==> src/rtl/adder_accum_serial_unsigned_if.sv <==
//------------------------------------------------------------------------------
// adder_accum_serial_unsigned_if
//
// Purpose : Groups the operand stream, the sum stream, the flush control and
//           the group-progress status of adder_accum_serial_unsigned into one
//           bundle.
//
// Signals :
//   clear     - synchronous flush request (driven by the producer side)
//   in_valid  - operand beat valid
//   in_ready  - accumulator accepts the operand this cycle
//   in_data   - unsigned operand, width bits
//   out_valid - S holds a completed group sum
//   out_ready - consumer takes S this cycle
//   S         - unsigned group sum, width+2 bits, indexed [width+2:1]
//   op_cnt    - operands accepted so far in the current group
//
// Modports:
//   master - environment side (drives operands, flush and out_ready)
//   slave  - accumulator side
//------------------------------------------------------------------------------
interface adder_accum_serial_unsigned_if #(
  parameter int width = 17
);
  logic               clear;
  logic               in_valid;
  logic               in_ready;
  logic [width-1:0]   in_data;
  logic               out_valid;
  logic               out_ready;
  logic [width+2:1]   S;
  logic [1:0]         op_cnt;

  modport master (
    output clear,
    output in_valid,
    output in_data,
    output out_ready,
    input  in_ready,
    input  out_valid,
    input  S,
    input  op_cnt
  );

  modport slave (
    input  clear,
    input  in_valid,
    input  in_data,
    input  out_ready,
    output in_ready,
    output out_valid,
    output S,
    output op_cnt
  );
endinterface

==> src/rtl/adder_accum_serial_unsigned.sv <==
//------------------------------------------------------------------------------
// adder_accum_serial_unsigned
//
// Purpose : Serial replacement for a 4-operand unsigned adder tree. Operands
//           arrive one per beat on a valid/ready stream; every NUM_OPS accepted
//           operands are summed and the result is offered on a valid/ready
//           output stream. Sums are width+2 bits wide, so a group of up to
//           four operands can never overflow.
//
// Parameters:
//   width   - operand width in bits
//   NUM_OPS - operands per group, legal range 2..4
//
// Ports:
//   clk    - clock, all state changes on the rising edge
//   rst_n  - asynchronous active-low reset
//   bus    - adder_accum_serial_unsigned_if.slave
//            (clear, in_valid/in_ready/in_data, out_valid/out_ready/S, op_cnt)
//
// Build option:
//   ACCUM_EARLY_ACCEPT_EN - when defined, an operand may be accepted in the
//   same cycle the pending sum is taken (in_ready follows out_ready while a
//   result is held). This creates a combinational out_ready -> in_ready path
//   that has to be accounted for at integration. Back-to-back groups then
//   need NUM_OPS cycles instead of NUM_OPS+1.
//------------------------------------------------------------------------------
module adder_accum_serial_unsigned #(
  parameter int width   = 17,
  parameter int NUM_OPS = 4
) (
  input  logic                           clk,
  input  logic                           rst_n,
  adder_accum_serial_unsigned_if.slave   bus
);

  localparam int          SW       = width + 2;
  localparam logic [1:0]  LAST_CNT = 2'(NUM_OPS - 1);

  typedef enum logic [0:0] {
    ST_ACC  = 1'b0,
    ST_HOLD = 1'b1
  } state_t;

  // Zero-extend an operand to the accumulator width.
  function automatic logic [SW-1:0] zext(input logic [width-1:0] d);
    return {2'b00, d};
  endfunction

  state_t            r_state;
  logic [SW-1:0]     r_acc;
  logic [1:0]        r_op_cnt;
  logic [width+2:1]  r_s;
  logic              r_out_valid;

  state_t            w_state_nxt;
  logic [SW-1:0]     w_acc_nxt;
  logic [1:0]        w_op_cnt_nxt;
  logic [width+2:1]  w_s_nxt;
  logic              w_out_valid_nxt;

  logic              w_in_ready;
  logic              w_in_fire;
  logic              w_out_fire;
  logic [SW-1:0]     w_operand;

  assign w_operand  = zext(bus.in_data);
  assign w_in_fire  = bus.in_valid & w_in_ready;
  assign w_out_fire = r_out_valid & bus.out_ready;

  // Operand-side ready: open while accumulating; optionally also while the
  // held sum is being taken in this very cycle.
  always_comb begin
    w_in_ready = 1'b0;
    case (r_state)
      ST_ACC: begin
        w_in_ready = 1'b1;
      end
      ST_HOLD: begin
`ifdef ACCUM_EARLY_ACCEPT_EN
        w_in_ready = bus.out_ready;
`else
        w_in_ready = 1'b0;
`endif
      end
      default: begin
        w_in_ready = 1'b0;
      end
    endcase
  end

  // Next-state and datapath update; clear overrides every handshake.
  always_comb begin
    w_state_nxt     = r_state;
    w_acc_nxt       = r_acc;
    w_op_cnt_nxt    = r_op_cnt;
    w_s_nxt         = r_s;
    w_out_valid_nxt = r_out_valid;

    if (bus.clear) begin
      // S deliberately keeps its last value; only its valid flag drops.
      w_state_nxt     = ST_ACC;
      w_acc_nxt       = {SW{1'b0}};
      w_op_cnt_nxt    = 2'd0;
      w_out_valid_nxt = 1'b0;
    end else begin
      case (r_state)
        ST_ACC: begin
          if (w_in_fire) begin
            if (r_op_cnt == LAST_CNT) begin
              w_s_nxt         = r_acc + w_operand;
              w_acc_nxt       = {SW{1'b0}};
              w_op_cnt_nxt    = 2'd0;
              w_out_valid_nxt = 1'b1;
              w_state_nxt     = ST_HOLD;
            end else begin
              w_acc_nxt    = r_acc + w_operand;
              w_op_cnt_nxt = r_op_cnt + 2'd1;
            end
          end else begin
            w_acc_nxt    = r_acc;
            w_op_cnt_nxt = r_op_cnt;
          end
        end
        ST_HOLD: begin
          if (w_out_fire) begin
            w_out_valid_nxt = 1'b0;
            w_state_nxt     = ST_ACC;
            // An operand taken during the handoff opens the next group;
            // in the base build w_in_fire is never set in this state.
            if (w_in_fire) begin
              w_acc_nxt    = w_operand;
              w_op_cnt_nxt = 2'd1;
            end else begin
              w_acc_nxt    = r_acc;
              w_op_cnt_nxt = r_op_cnt;
            end
          end else begin
            w_out_valid_nxt = 1'b1;
            w_state_nxt     = ST_HOLD;
          end
        end
        default: begin
          w_state_nxt     = ST_ACC;
          w_acc_nxt       = {SW{1'b0}};
          w_op_cnt_nxt    = 2'd0;
          w_out_valid_nxt = 1'b0;
        end
      endcase
    end
  end

  // State and datapath registers with asynchronous reset.
  always_ff @(posedge clk or negedge rst_n) begin
    if (!rst_n) begin
      r_state     <= ST_ACC;
      r_acc       <= {SW{1'b0}};
      r_op_cnt    <= 2'd0;
      r_s         <= {SW{1'b0}};
      r_out_valid <= 1'b0;
    end else begin
      r_state     <= w_state_nxt;
      r_acc       <= w_acc_nxt;
      r_op_cnt    <= w_op_cnt_nxt;
      r_s         <= w_s_nxt;
      r_out_valid <= w_out_valid_nxt;
    end
  end

  assign bus.in_ready  = w_in_ready;
  assign bus.out_valid = r_out_valid;
  assign bus.S         = r_s;
  assign bus.op_cnt    = r_op_cnt;

endmodule
==> src/flat_wrapper.sv <==
// flat-port wrapper written by rule: the top's interface ports become plain ports
module adder_accum_serial_unsigned_flat 
#(
  parameter int width   = 17,
  parameter int NUM_OPS = 4
)
  (clk, rst_n, bus_clear, bus_in_valid, bus_in_data, bus_out_ready, bus_in_ready, bus_out_valid, bus_S, bus_op_cnt);
  adder_accum_serial_unsigned_if #(.width(width)) bus_i ();
  input  logic clk;
  input  logic rst_n;
  input wire logic [$bits(bus_i.clear)-1:0] bus_clear;
  input wire logic [$bits(bus_i.in_valid)-1:0] bus_in_valid;
  input wire logic [$bits(bus_i.in_data)-1:0] bus_in_data;
  input wire logic [$bits(bus_i.out_ready)-1:0] bus_out_ready;
  output wire logic [$bits(bus_i.in_ready)-1:0] bus_in_ready;
  output wire logic [$bits(bus_i.out_valid)-1:0] bus_out_valid;
  output wire logic [$bits(bus_i.S)-1:0] bus_S;
  output wire logic [$bits(bus_i.op_cnt)-1:0] bus_op_cnt;
  assign bus_i.clear = bus_clear;
  assign bus_i.in_valid = bus_in_valid;
  assign bus_i.in_data = bus_in_data;
  assign bus_i.out_ready = bus_out_ready;
  assign bus_in_ready = bus_i.in_ready;
  assign bus_out_valid = bus_i.out_valid;
  assign bus_S = bus_i.S;
  assign bus_op_cnt = bus_i.op_cnt;
  adder_accum_serial_unsigned #(.width(width), .NUM_OPS(NUM_OPS)) u_core (.clk(clk), .rst_n(rst_n), .bus(bus_i));
endmodule
==> config.mk <==
export PLATFORM = asap7
export DESIGN_NAME = adder_accum_serial_unsigned_flat
export DESIGN_NICKNAME = d
export VERILOG_FILES = /design/src/rtl/adder_accum_serial_unsigned_if.sv /design/src/rtl/adder_accum_serial_unsigned.sv /design/src/flat_wrapper.sv
export SDC_FILE = /design/constraint.sdc
export NUM_CORES = 1
export LEC_CHECK = 0
export BUFFER_PORTS_ARGS = -buffer_cell BUFx4_ASAP7_75t_R
export CAP_MARGIN = 20
export CORE_ASPECT_RATIO = 0.75
export CORE_UTILIZATION = 65
export CORNER = BC
export CTS_BUF_LIST = BUFx8_ASAP7_75t_R
export DETAILED_ROUTE_END_ITERATION = 12
export PLACE_DENSITY = 0.89
export SYNTH_ARGS = -nofsm -noshare
export SYNTH_HDL_FRONTEND = slang
export SYNTH_SLANG_ARGS = --single-unit
==> constraint.sdc <==
# times in ps, capacitances in fF
create_clock -name clk -period 480 [get_ports clk]
set_clock_uncertainty 5 [all_clocks]
set_input_delay 96 -clock clk [delete_from_list [all_inputs] [get_ports clk]]
set_output_delay 96 -clock clk [all_outputs]
set_load 1 [all_outputs]
==> run summary, run 1 <==
area delta synth->final -> 15.7%
design internal power -> 307 uW
via count -> 3630
multi-input logic area -> 29.9 um^2
GRT Total Usage -> 0.103
hold buffers post-CTS -> 0
CTS Buffer Depth -> 2
synthesized cell area -> 49.4 um^2
slowest stage cell, crit path -> OR3x1
vias per cell -> 7.25
Max Cap Violations -> 0
Final Max Slew Viols -> 0
Fillers -> 369
clk slew on worst S/H paths -> 14 ps
GRT overflow -> 0
Comb power frac -> 0.478
Rel. slew slack -> 0.500
final antenna-violating net count -> 0
Worst Path Arrival -> 308 ps
VDD IR-drop max -> 3.63 mV
post-CTS setup buffers -> 0
TritonCTS Sinks -> 42
sequential group share of total power -> 0.309
status -> complete, no violations
fin crit period -> 290 ps
routability cong. -> 0.548
Die Area -> 115 um^2
post-cts gate resize count -> 0
first-pass GRT wire length -> 1.52 mm
total power -> 479 uW
DRC Markers -> 0
Reg area -> 15.9 um^2
WL final -> 931 um
Mapped Cells -> 368
critical path type -> in -> reg
Sw Ratio -> 0.359
worst endpoint required time -> 498 ps
R2R setup slack -> 201 ps
largest net degree at the start of global routing -> 43
Detail Placement HPWL -> 690 um
PortBufs -> 44
worst-path maximum fanout -> 7
Ports -> 45
delay-heaviest family, CP -> simple AND/OR/NAND/NOR gates
Syn Area/Cell -> 0.134 um^2
Worst Setup End Kind -> register
Starting Density -> 0.678
number of core rows -> 27
critical path launch point type -> input port
Slew @ Worst Pin -> 160 ps
Core Box Area -> 72.8 um^2
Die W -> 12.1 um
final worst path period share -> 0.604
P_sw -> 172 uW
setup_tns -> 0 ps
PwrDens -> 8380 nW/um^2
Synth Warn # -> 1
Num CTS Buffers -> 5
CP peak stage delay -> 36 ps
final setup fails -> 0
vias in the first global route -> 3294
Bufs and invs on worst path -> 2
DRT Pass-1 Iters -> 3
Skew-Pair Late Insertion Delay -> 38 ps
crit path cell chain -> BUFx4 -> AND2x2 -> FAx1 -> INVx1 -> MAJx2 -> AO211x2 -> AND3x1 -> OR3x1 -> NAND2x1 -> AND5x1
clock power share -> 0.213
max frequency -> 3450 MHz
Post-synth ARST share -> 1.00
share of cells above drive strength 1 -> 0.365
Root Buffer -> BUFx8
post-DR wirelength/cell -> 1.86 um
post-synthesis sequential area ratio -> 0.322
TritonCTS clock tree -> built
unrepaired setup endpoints after global routing -> false
Netlist cell types -> 44
Yosys reg bits -> 42
# diodes -> 0
LEAKAGE -> 33.1 nW
final hold vios -> 0
H-tree depth -> 2
die height -> 9.55 um
Most used DFF post-synth -> DFFASRHQNx1
fin nets -> 469
DRT iter0 DRCs -> 86
Hold Path Class -> reg -> reg
==> registers in the layout, summed over array words and instances (netlist names) <==
signal and count:
u_core.r_state 1, u_core.bus.S 19, u_core.bus.out_valid 1, u_core.bus.op_cnt 2
u_core.r_acc 19
==> cell usage after synthesis (4+ instances only) <==
cell,instances,share of area
AND2x2,38,0.067
AND3x1,20,0.035
AO21x1,27,0.048
AO22x1,12,0.032
AO31x2,4,0.019
AO32x1,8,0.019
AOI211x1,5,0.018
AOI21x1,4,0.0094
BUFx2,9,0.013
DFFASRHQNx1,42,0.32
INVx1,51,0.045
MAJx2,4,0.011
NAND2x1,15,0.027
NOR2x1,13,0.023
NOR3x1,5,0.016
OA211x2,8,0.019
OA21x2,6,0.012
OAI21x1,5,0.012
OAI22x1,5,0.015
OR2x2,10,0.018
OR3x1,11,0.019
XNOR2x1,4,0.014
XNOR2x2,25,0.081
XOR2x2,5,0.016
==> path summary, 6_finish.rpt <==
path | start | to | cells after the start
max | bus_in_data[0] | u_core.bus.S[19] | 10
min in group asynchronous | rst_n | u_core.r_acc[5] | 1
min | u_core.r_acc[8] | u_core.r_acc[8] | 1
max in group asynchronous | rst_n | u_core.r_acc[15] | 1
min reg2reg | u_core.r_acc[8] | u_core.r_acc[8] | 1
max reg2reg | u_core.r_acc[0] | u_core.bus.S[19] | 10
==> per-layer routing <==
layer,up-vias,routed length [um],global-route usage
M7,-,0,0
M3,270,428,0.195
M4,35,114,0.0254
M5,0,29,0.0300
M6,0,0,0
M2,1957,359,0.251
M1,1368,-,-
==> per-stage QoR <==
step | setup WS (ps) | cells | instance area, um^2 | util | hold WS [ps]
after global placement | 154 | 493 | 56.0 | 0.769 | 38.3
after global routing | 183 | 501 | 57.2 | 0.785 | 39.3
after CTS | 191 | 501 | 57.2 | 0.785 | 38.8
after floorplan | 185 | 409 | 51.2 | - | 36.4
final | 190 | 501 | 57.2 | 0.785 | 38.5
after detailed placement | 153 | 493 | 56.0 | 0.769 | 38.4
==> cell usage in the layout, fill, tap and decap left out, types with 2 or more instances in the layout <==
cell         netlist  layout
OR3x1             11      11
OAI21x1            5       5
OR2x2             10      10
BUFx8              0       5
OR4x1              3       3
AO31x2             4       4
AOI21x1            4       4
AOI211x1           5       5
OA21x2             6       6
AO32x1             8       8
XOR2x2             5       5
TIEHIx1            1      42
AO21x1            27      27
OA211x2            8       8
XNOR2x2           25      25
DFFASRHQNx1       42      42
NOR3x1             5       5
XNOR2x1            4       4
INVx1             51      51
NOR2x1            13      13
OAI22x1            5       5
MAJx2              4       4
NAND3x1            3       3
AND3x1            20      20
BUFx4              0      44
AND4x1             3       3
INVx3              1       2
OR5x1              2       2
INVx4              0       2
NAND2x1           15      15
AO22x1            12      12
AND2x2            38      38
AO211x2            3       3
==> worst register-to-register path: cells and delay by family (launching register included) <==
family	cells	stage delay, ps
buf+inv	2	24
fa+ha+maj	2	47
compound gates	1	22
flops	1	52
simple gates	5	115
==> cell families after synthesis <==
kind of cell               Yosys count  share of synthesized area
buffers and inverters               66                     0.0712
and+or+nand+nor                    127                      0.242
other                                1                   0.000886
xor gates and xnor gates            34                      0.112
adders and majority gates            5                     0.0148
AOI/OAI and AO/OA                   93                      0.237
DFF                                 42                      0.322
==> power by group through the flow <==
stage | sequential (mW) | combinational (mW) | clock, mW
detailed placement | 0.150 | 0.228 | 0
finish | 0.148 | 0.229 | 0.102
floorplan | 0.147 | 0.179 | 0
global placement | 0.150 | 0.226 | 0
CTS | 0.148 | 0.229 | 0.103
global route | 0.150 | 0.238 | 0.106
==> area by class of cell <==
type,instances,area share
clock buffers,5,0.0153
clock inverters,3,0.00434
inverters,52,0.0403
multi-input cells,259,0.523
flip-flops and latches,42,0.279
well taps,54,0.0276
tie cells,42,0.0321
repair buffers,44,0.0786
No activity file was read; power rests on OpenSTA's default activity.
==> run 2, diff against run 1 <==
--- a/config.mk
+++ b/config.mk
@@ -5,14 +5,15 @@
 export SDC_FILE = /design/constraint.sdc
 export NUM_CORES = 1
 export LEC_CHECK = 0
+export ABC_AREA = 1
 export BUFFER_PORTS_ARGS = -buffer_cell BUFx4_ASAP7_75t_R
 export CAP_MARGIN = 20
 export CORE_ASPECT_RATIO = 0.75
-export CORE_UTILIZATION = 65
+export CORE_UTILIZATION = 60
 export CORNER = BC
 export CTS_BUF_LIST = BUFx8_ASAP7_75t_R
 export DETAILED_ROUTE_END_ITERATION = 12
-export PLACE_DENSITY = 0.89
+export PLACE_DENSITY = 0.83
 export SYNTH_ARGS = -nofsm -noshare
 export SYNTH_HDL_FRONTEND = slang
 export SYNTH_SLANG_ARGS = --single-unit
==> constraint.sdc (replaced) <==
# times in ps, capacitances in fF
create_clock -name clk -period 280 [get_ports clk]
set_clock_uncertainty 5 [all_clocks]
set_input_delay 56 -clock clk [delete_from_list [all_inputs] [get_ports clk]]
set_output_delay 56 -clock clk [all_outputs]
set_load 1 [all_outputs]
==> run 2 against run 1 <==
Core utilization down 5.0 points. Worst setup slack lost 150 ps. Design area is 0.33% lower. Global-route usage fell by 1.4 points. Non-clock buffer count grew 5. Synthesized cell count is 0.54% higher. Via count down 11%. Worst hold slack worse by 12 ps. Cell count rose by 3.8%. Clock power rose by 61%. Critical endpoint is now u_core.r_acc[12]. Highest routed layer unchanged.
==> run summary, run 2 <==
status -> complete, no violations
via count -> 3233
most common cell in the netlist -> INVx1
fin nets -> 486
final worst path period share -> 0.849
synthesized cell area -> 47.8 um^2
critical path launch point type -> register
CTS Buffer Depth -> 2
R2R setup slack -> 42 ps
pre-CTS WS -> 25.0 ps
first-pass GRT wire length -> 1.39 mm
Hold Path Class -> in -> async
Yosys reg bits -> 42
vias in the first global route -> 3048
final hold vios -> 0
TritonCTS Sinks -> 42
final instance count without filler cells -> 520
area delta synth->final -> 19.1%
Root Buffer -> BUFx8
worst endpoint required time -> 299 ps
post-cts gate resize count -> 0
Starting Density -> 0.617
worst-path maximum fanout -> 3
die height -> 9.73 um
Netlist cell types -> 32
vias per cell -> 6.22
DRT Pass-1 Iters -> 2
hold buffers post-CTS -> 0
dpl cell area -> 55.9 um^2
Worst Setup End Kind -> register
Rel. slew slack -> 0.749
GRT overflow -> 0
Worst Path Arrival -> 256 ps
critical path type -> reg -> reg
Placed Cells -> 512
Synth Warn # -> 1
top cell type's share of synthesized area -> 0.333
DRC Markers -> 0
Mapped Cells -> 370
Commonest cells post-synth -> INVx1, DFFASRHQNx1, NOR2x1
post-DR wirelength/cell -> 1.57 um
TritonCTS clock tree -> built
# diodes -> 0
Slew @ Worst Pin -> 80.4 ps
Final Max Slew Viols -> 0
fin crit period -> 238 ps
DR WL M4 -> 102 um
share of cells above drive strength 1 -> 0.282
post-route cell area -> 57.0 um^2
PortBufs -> 44
final antenna-violating net count -> 0
post-synthesis sequential area ratio -> 0.333
Post-synth ARST share -> 1.00
Core Box Area -> 77.6 um^2
Fillers -> 422
Detail Placement HPWL -> 667 um
top sig layer -> M5
VDD IR-drop max -> 9.92 mV
H-tree depth -> 2
number of core rows -> 28
commonest non-fill, non-tap cell in the layout -> INVx1
routability cong. -> 0.577
Die Area -> 120 um^2
Final Worst Setup Slack -> 42.2 ps
Num CTS Buffers -> 5
Final Util -> 0.734
Area contributors post-synth -> DFFASRHQNx1, OAI21x1, NOR2x1
setup_tns -> 0 ps
DRT iter0 DRCs -> 25
Skew-Pair Late Insertion Delay -> 38 ps
Die W -> 12.3 um
final setup fails -> 0
DR WL M3 -> 353 um
Max Cap Violations -> 0
clk slew on worst S/H paths -> 14 ps
Synth area leader -> DFFASRHQNx1
Syn Area/Cell -> 0.129 um^2
PwrDens -> 29500 nW/um^2
largest net degree at the start of global routing -> 43
worst hold slack -> 26.3 ps
WL final -> 814 um
post-CTS setup buffers -> 0
LEAKAGE -> 30.8 nW
GRT Total Usage -> 0.0889
wire length on M2 -> 334 um
unrepaired setup endpoints after global routing -> false
max frequency -> 4210 MHz
Ports -> 45
total power -> 1.68 mW
Most used DFF post-synth -> DFFASRHQNx1
most frequent cells in the layout -> INVx1, BUFx4, DFFASRHQNx1, TIEHIx1, NOR2x1
==> run 2: cell count changes after synthesis, moves of 18 or more <==
cell and delta:
AND2x2 -30, INVx1 +18, OAI21x1 +27, NOR2x1 +28
AOI21x1 +25, NAND2x1 +18
==> run 2: per-layer routing <==
layer | track usage | vias up
M7 | 0 | -
M6 | 0 | 0
M5 | 0.0223 | 0
M4 | 0.0306 | 27
M3 | 0.152 | 198
M2 | 0.234 | 1738
M1 | - | 1270
==> run 2: worst paths after layout <==
check                                  from          endpoint  cells after the start
min                                   rst_n  u_core.bus.S[18]                      1
min in group clk           u_core.bus.S[11]  u_core.bus.S[11]                      1
min reg2reg                u_core.bus.S[11]  u_core.bus.S[11]                      1
max                         u_core.r_acc[0]  u_core.r_acc[12]                     12
max in group asynchronous             rst_n   u_core.r_acc[7]                      1
max reg2reg                 u_core.r_acc[0]  u_core.r_acc[12]                     12
==> run 2: cell families (layout without fill, tap and decap cells) <==
group,Yosys count,in the layout,synth area share
AND/OR/NAND/NOR,111,111,0.232
AO/OA/AOI/OAI,95,95,0.225
buffers and inverters,84,137,0.0829
flip-flops,42,42,0.333
XOR/XNOR,35,35,0.120
adder cells (fa/ha/maj),2,2,0.00701
other,1,42,0.000914
==> run 2: layout make-up <==
type	count	area (um^2)	share of cell area
Tap cell	56	1.63	0.0287
Tie cell	42	1.84	0.0322
Clock inverter	3	0.190	0.00333
Multi-Input combinational cell	243	27.9	0.490
Sequential cell	42	15.9	0.279
Inverter	80	3.67	0.0645
Timing Repair Buffer	49	4.93	0.0865
Clock buffer	5	0.875	0.0154
==> run 2: power breakdown <==
part	internal, mW	switching, mW
logic	0.490	0.581
registers	0.361	0.0811
clock network	0.0851	0.0793
total	0.937	0.741
==> run 2: worst max-delay path, cell delays in order (launching register included) <==
cell         delay, ps
DFFASRHQNx1         45
INVx1               11
NAND2x1             12
INVx1               10
FAx1                20
INVx1               15
NAND2x1             14
NOR2x1              10
NOR2x1              12
OAI21x1             14
AO21x1              23
XNOR2x1             20
OAI21x1             10
==> run 3, diff against run 2 <==
==> constraint.sdc (replaced) <==
# times in ps, capacitances in fF
create_clock -name clk -period 243 [get_ports clk]
set_clock_uncertainty 5 [all_clocks]
set_input_delay 48.6 -clock clk [delete_from_list [all_inputs] [get_ports clk]]
set_output_delay 48.6 -clock clk [all_outputs]
set_load 1 [all_outputs]
==> run 3 against run 2 <==
Worst hold slack worse by 7.2 ps. Sequential share of layout area decreased by 0.26 points. Register-to-register slack worse by 32 ps. Combinational power rose by 17%. Clock-buffer cell count up 1. First-iteration DRC count up 12%.
==> run summary, run 3 (synthesis gave the netlist of run 2 again) <==
Worst Setup End Kind -> register
total power -> 1.97 mW
via count -> 3245
Core Box Area -> 77.6 um^2
Worst Path Arrival -> 250 ps
commonest non-fill, non-tap cell in the layout -> INVx1
WL final -> 827 um
fin nets -> 489
DRT iter0 DRCs -> 28
vias per cell -> 6.20
CP peak stage delay -> 45 ps
Starting Density -> 0.617
vias in the first global route -> 3091
largest net degree at the start of global routing -> 43
Final Worst Setup Slack -> 10.3 ps
final worst path period share -> 0.958
die height -> 9.73 um
clk slew on worst S/H paths -> 13 ps
DRT Pass-1 Iters -> 2
Die W -> 12.3 um
Skew-Pair Late Insertion Delay -> 37 ps
delay-heaviest family, CP -> compound AO/OA/AOI/OAI gates
status -> complete, no violations
final hold vios -> 0
share of cells above drive strength 1 -> 0.289
Sw Ratio -> 0.436
post-DR wirelength/cell -> 1.58 um
PwrDens -> 34200 nW/um^2
Die Area -> 120 um^2
worst endpoint required time -> 261 ps
setup_tns -> 0 ps
# diodes -> 0
Num CTS Buffers -> 5
LEAKAGE -> 31.5 nW
worst-path maximum fanout -> 3
Comb power frac -> 0.635
DRC Markers -> 0
most frequent cells in the layout -> INVx1, BUFx4, DFFASRHQNx1, TIEHIx1, NOR2x1
area delta synth->final -> 20.2%
Detail Placement HPWL -> 681 um
Fillers -> 450
wire length on M2 -> 333 um
GRT Total Usage -> 0.0896
routability cong. -> 0.578
Bufs and invs on worst path -> 3
number of core rows -> 28
VDD IR-drop max -> 11.5 mV
sequential group share of total power -> 0.259
Final Max Slew Viols -> 0
cell mode on critical path -> INVx1
first-pass GRT wire length -> 1.40 mm
pre-CTS WS -> -0.917 ps
slowest stage cell, crit path -> DFFASRHQNx1
TritonCTS Sinks -> 42
final setup fails -> 0
fin crit period -> 233 ps
max frequency -> 4300 MHz
Root Buffer -> BUFx8
Rel. slew slack -> 0.728
final antenna-violating net count -> 0
DR WL M4 -> 96 um
GRT overflow -> 0
P_sw -> 858 uW
Max Cap Violations -> 0
CTS Buffer Depth -> 2
H-tree depth -> 2
DR WL M3 -> 376 um
crit path cell chain -> INVx1 -> NAND2x1 -> INVx1 -> FAx1 -> INVx1 -> NAND2x1 -> NOR2x1 -> NOR2x1 -> OAI21x1 -> AO21x2 -> XNOR2x1 -> OAI21x1
clock power share -> 0.106
design internal power -> 1.11 mW
TritonCTS clock tree -> built
worst hold slack -> 19.1 ps
Ports -> 45
critical path type -> reg -> reg
critical path launch point type -> register
post-route cell area -> 57.5 um^2
dpl cell area -> 56.1 um^2
Slew @ Worst Pin -> 86.9 ps
PortBufs -> 44
Hold Path Class -> in -> async
## run 3: power groups by stage
stage | combinational, mW | clock (mW) | sequential (mW)
floorplan | 1.01 | 0 | 0.505
finish | 1.25 | 0.208 | 0.510
global route | 1.31 | 0.216 | 0.516
global placement | 1.23 | 0 | 0.512
detailed placement | 1.24 | 0 | 0.515
CTS | 1.24 | 0.209 | 0.510
## run 3: worst paths after layout
path / end / cells after the start / slack [ps] / startpoint
setup / recovery: u_core.r_acc[12] / 12 / 10 / u_core.r_acc[0]
hold / removal: u_core.bus.S[18] / 1 / 19 / rst_n
setup reg to reg: u_core.r_acc[12] / 12 / 10 / u_core.r_acc[0]
hold reg to reg: u_core.bus.S[11] / 1 / 35 / u_core.bus.S[11]
max in group asynchronous: u_core.r_state / 1 / 192 / rst_n
min in group clk: u_core.r_state / 3 / 31 / bus_out_ready
## run 3: area by class of cell
| class | count | area (um^2) | area share |
|---|---|---|---|
| multi-input combinational | 243 | 27.9 | 0.486 |
| sequential | 42 | 15.9 | 0.277 |
| timing repair buffer | 52 | 5.31 | 0.0923 |
| inverter | 80 | 3.67 | 0.0639 |
| tie | 42 | 1.84 | 0.0320 |
| tap | 56 | 1.63 | 0.0284 |
| clock buffer | 6 | 1.05 | 0.0183 |
| clock inverter | 2 | 0.146 | 0.00254 |
## run 3: per-layer routing
metal  track usage  vias to the layer above  share of wire
M7               0                        -              0
M6               0                        0              0
M5          0.0209                        0          0.024
M4          0.0262                       28           0.12
M3           0.163                      183           0.45
M2           0.230                     1758           0.40
M1               -                     1276              -
## run 3: what timing repair did
action                     4_1_cts  5_1_grt
hold buffers                     0        0
gates resized for setup          0        1
setup buffers                    0        2
setup endpoints to repair        0        2
## run 3: stage by stage
stage          std cells  utilization
2_1_floorplan        411            -
3_3_place_gp         513        0.723
3_5_place_dp         513        0.723
4_1_cts              521        0.739
5_1_grt              523        0.741
6_report             523        0.741
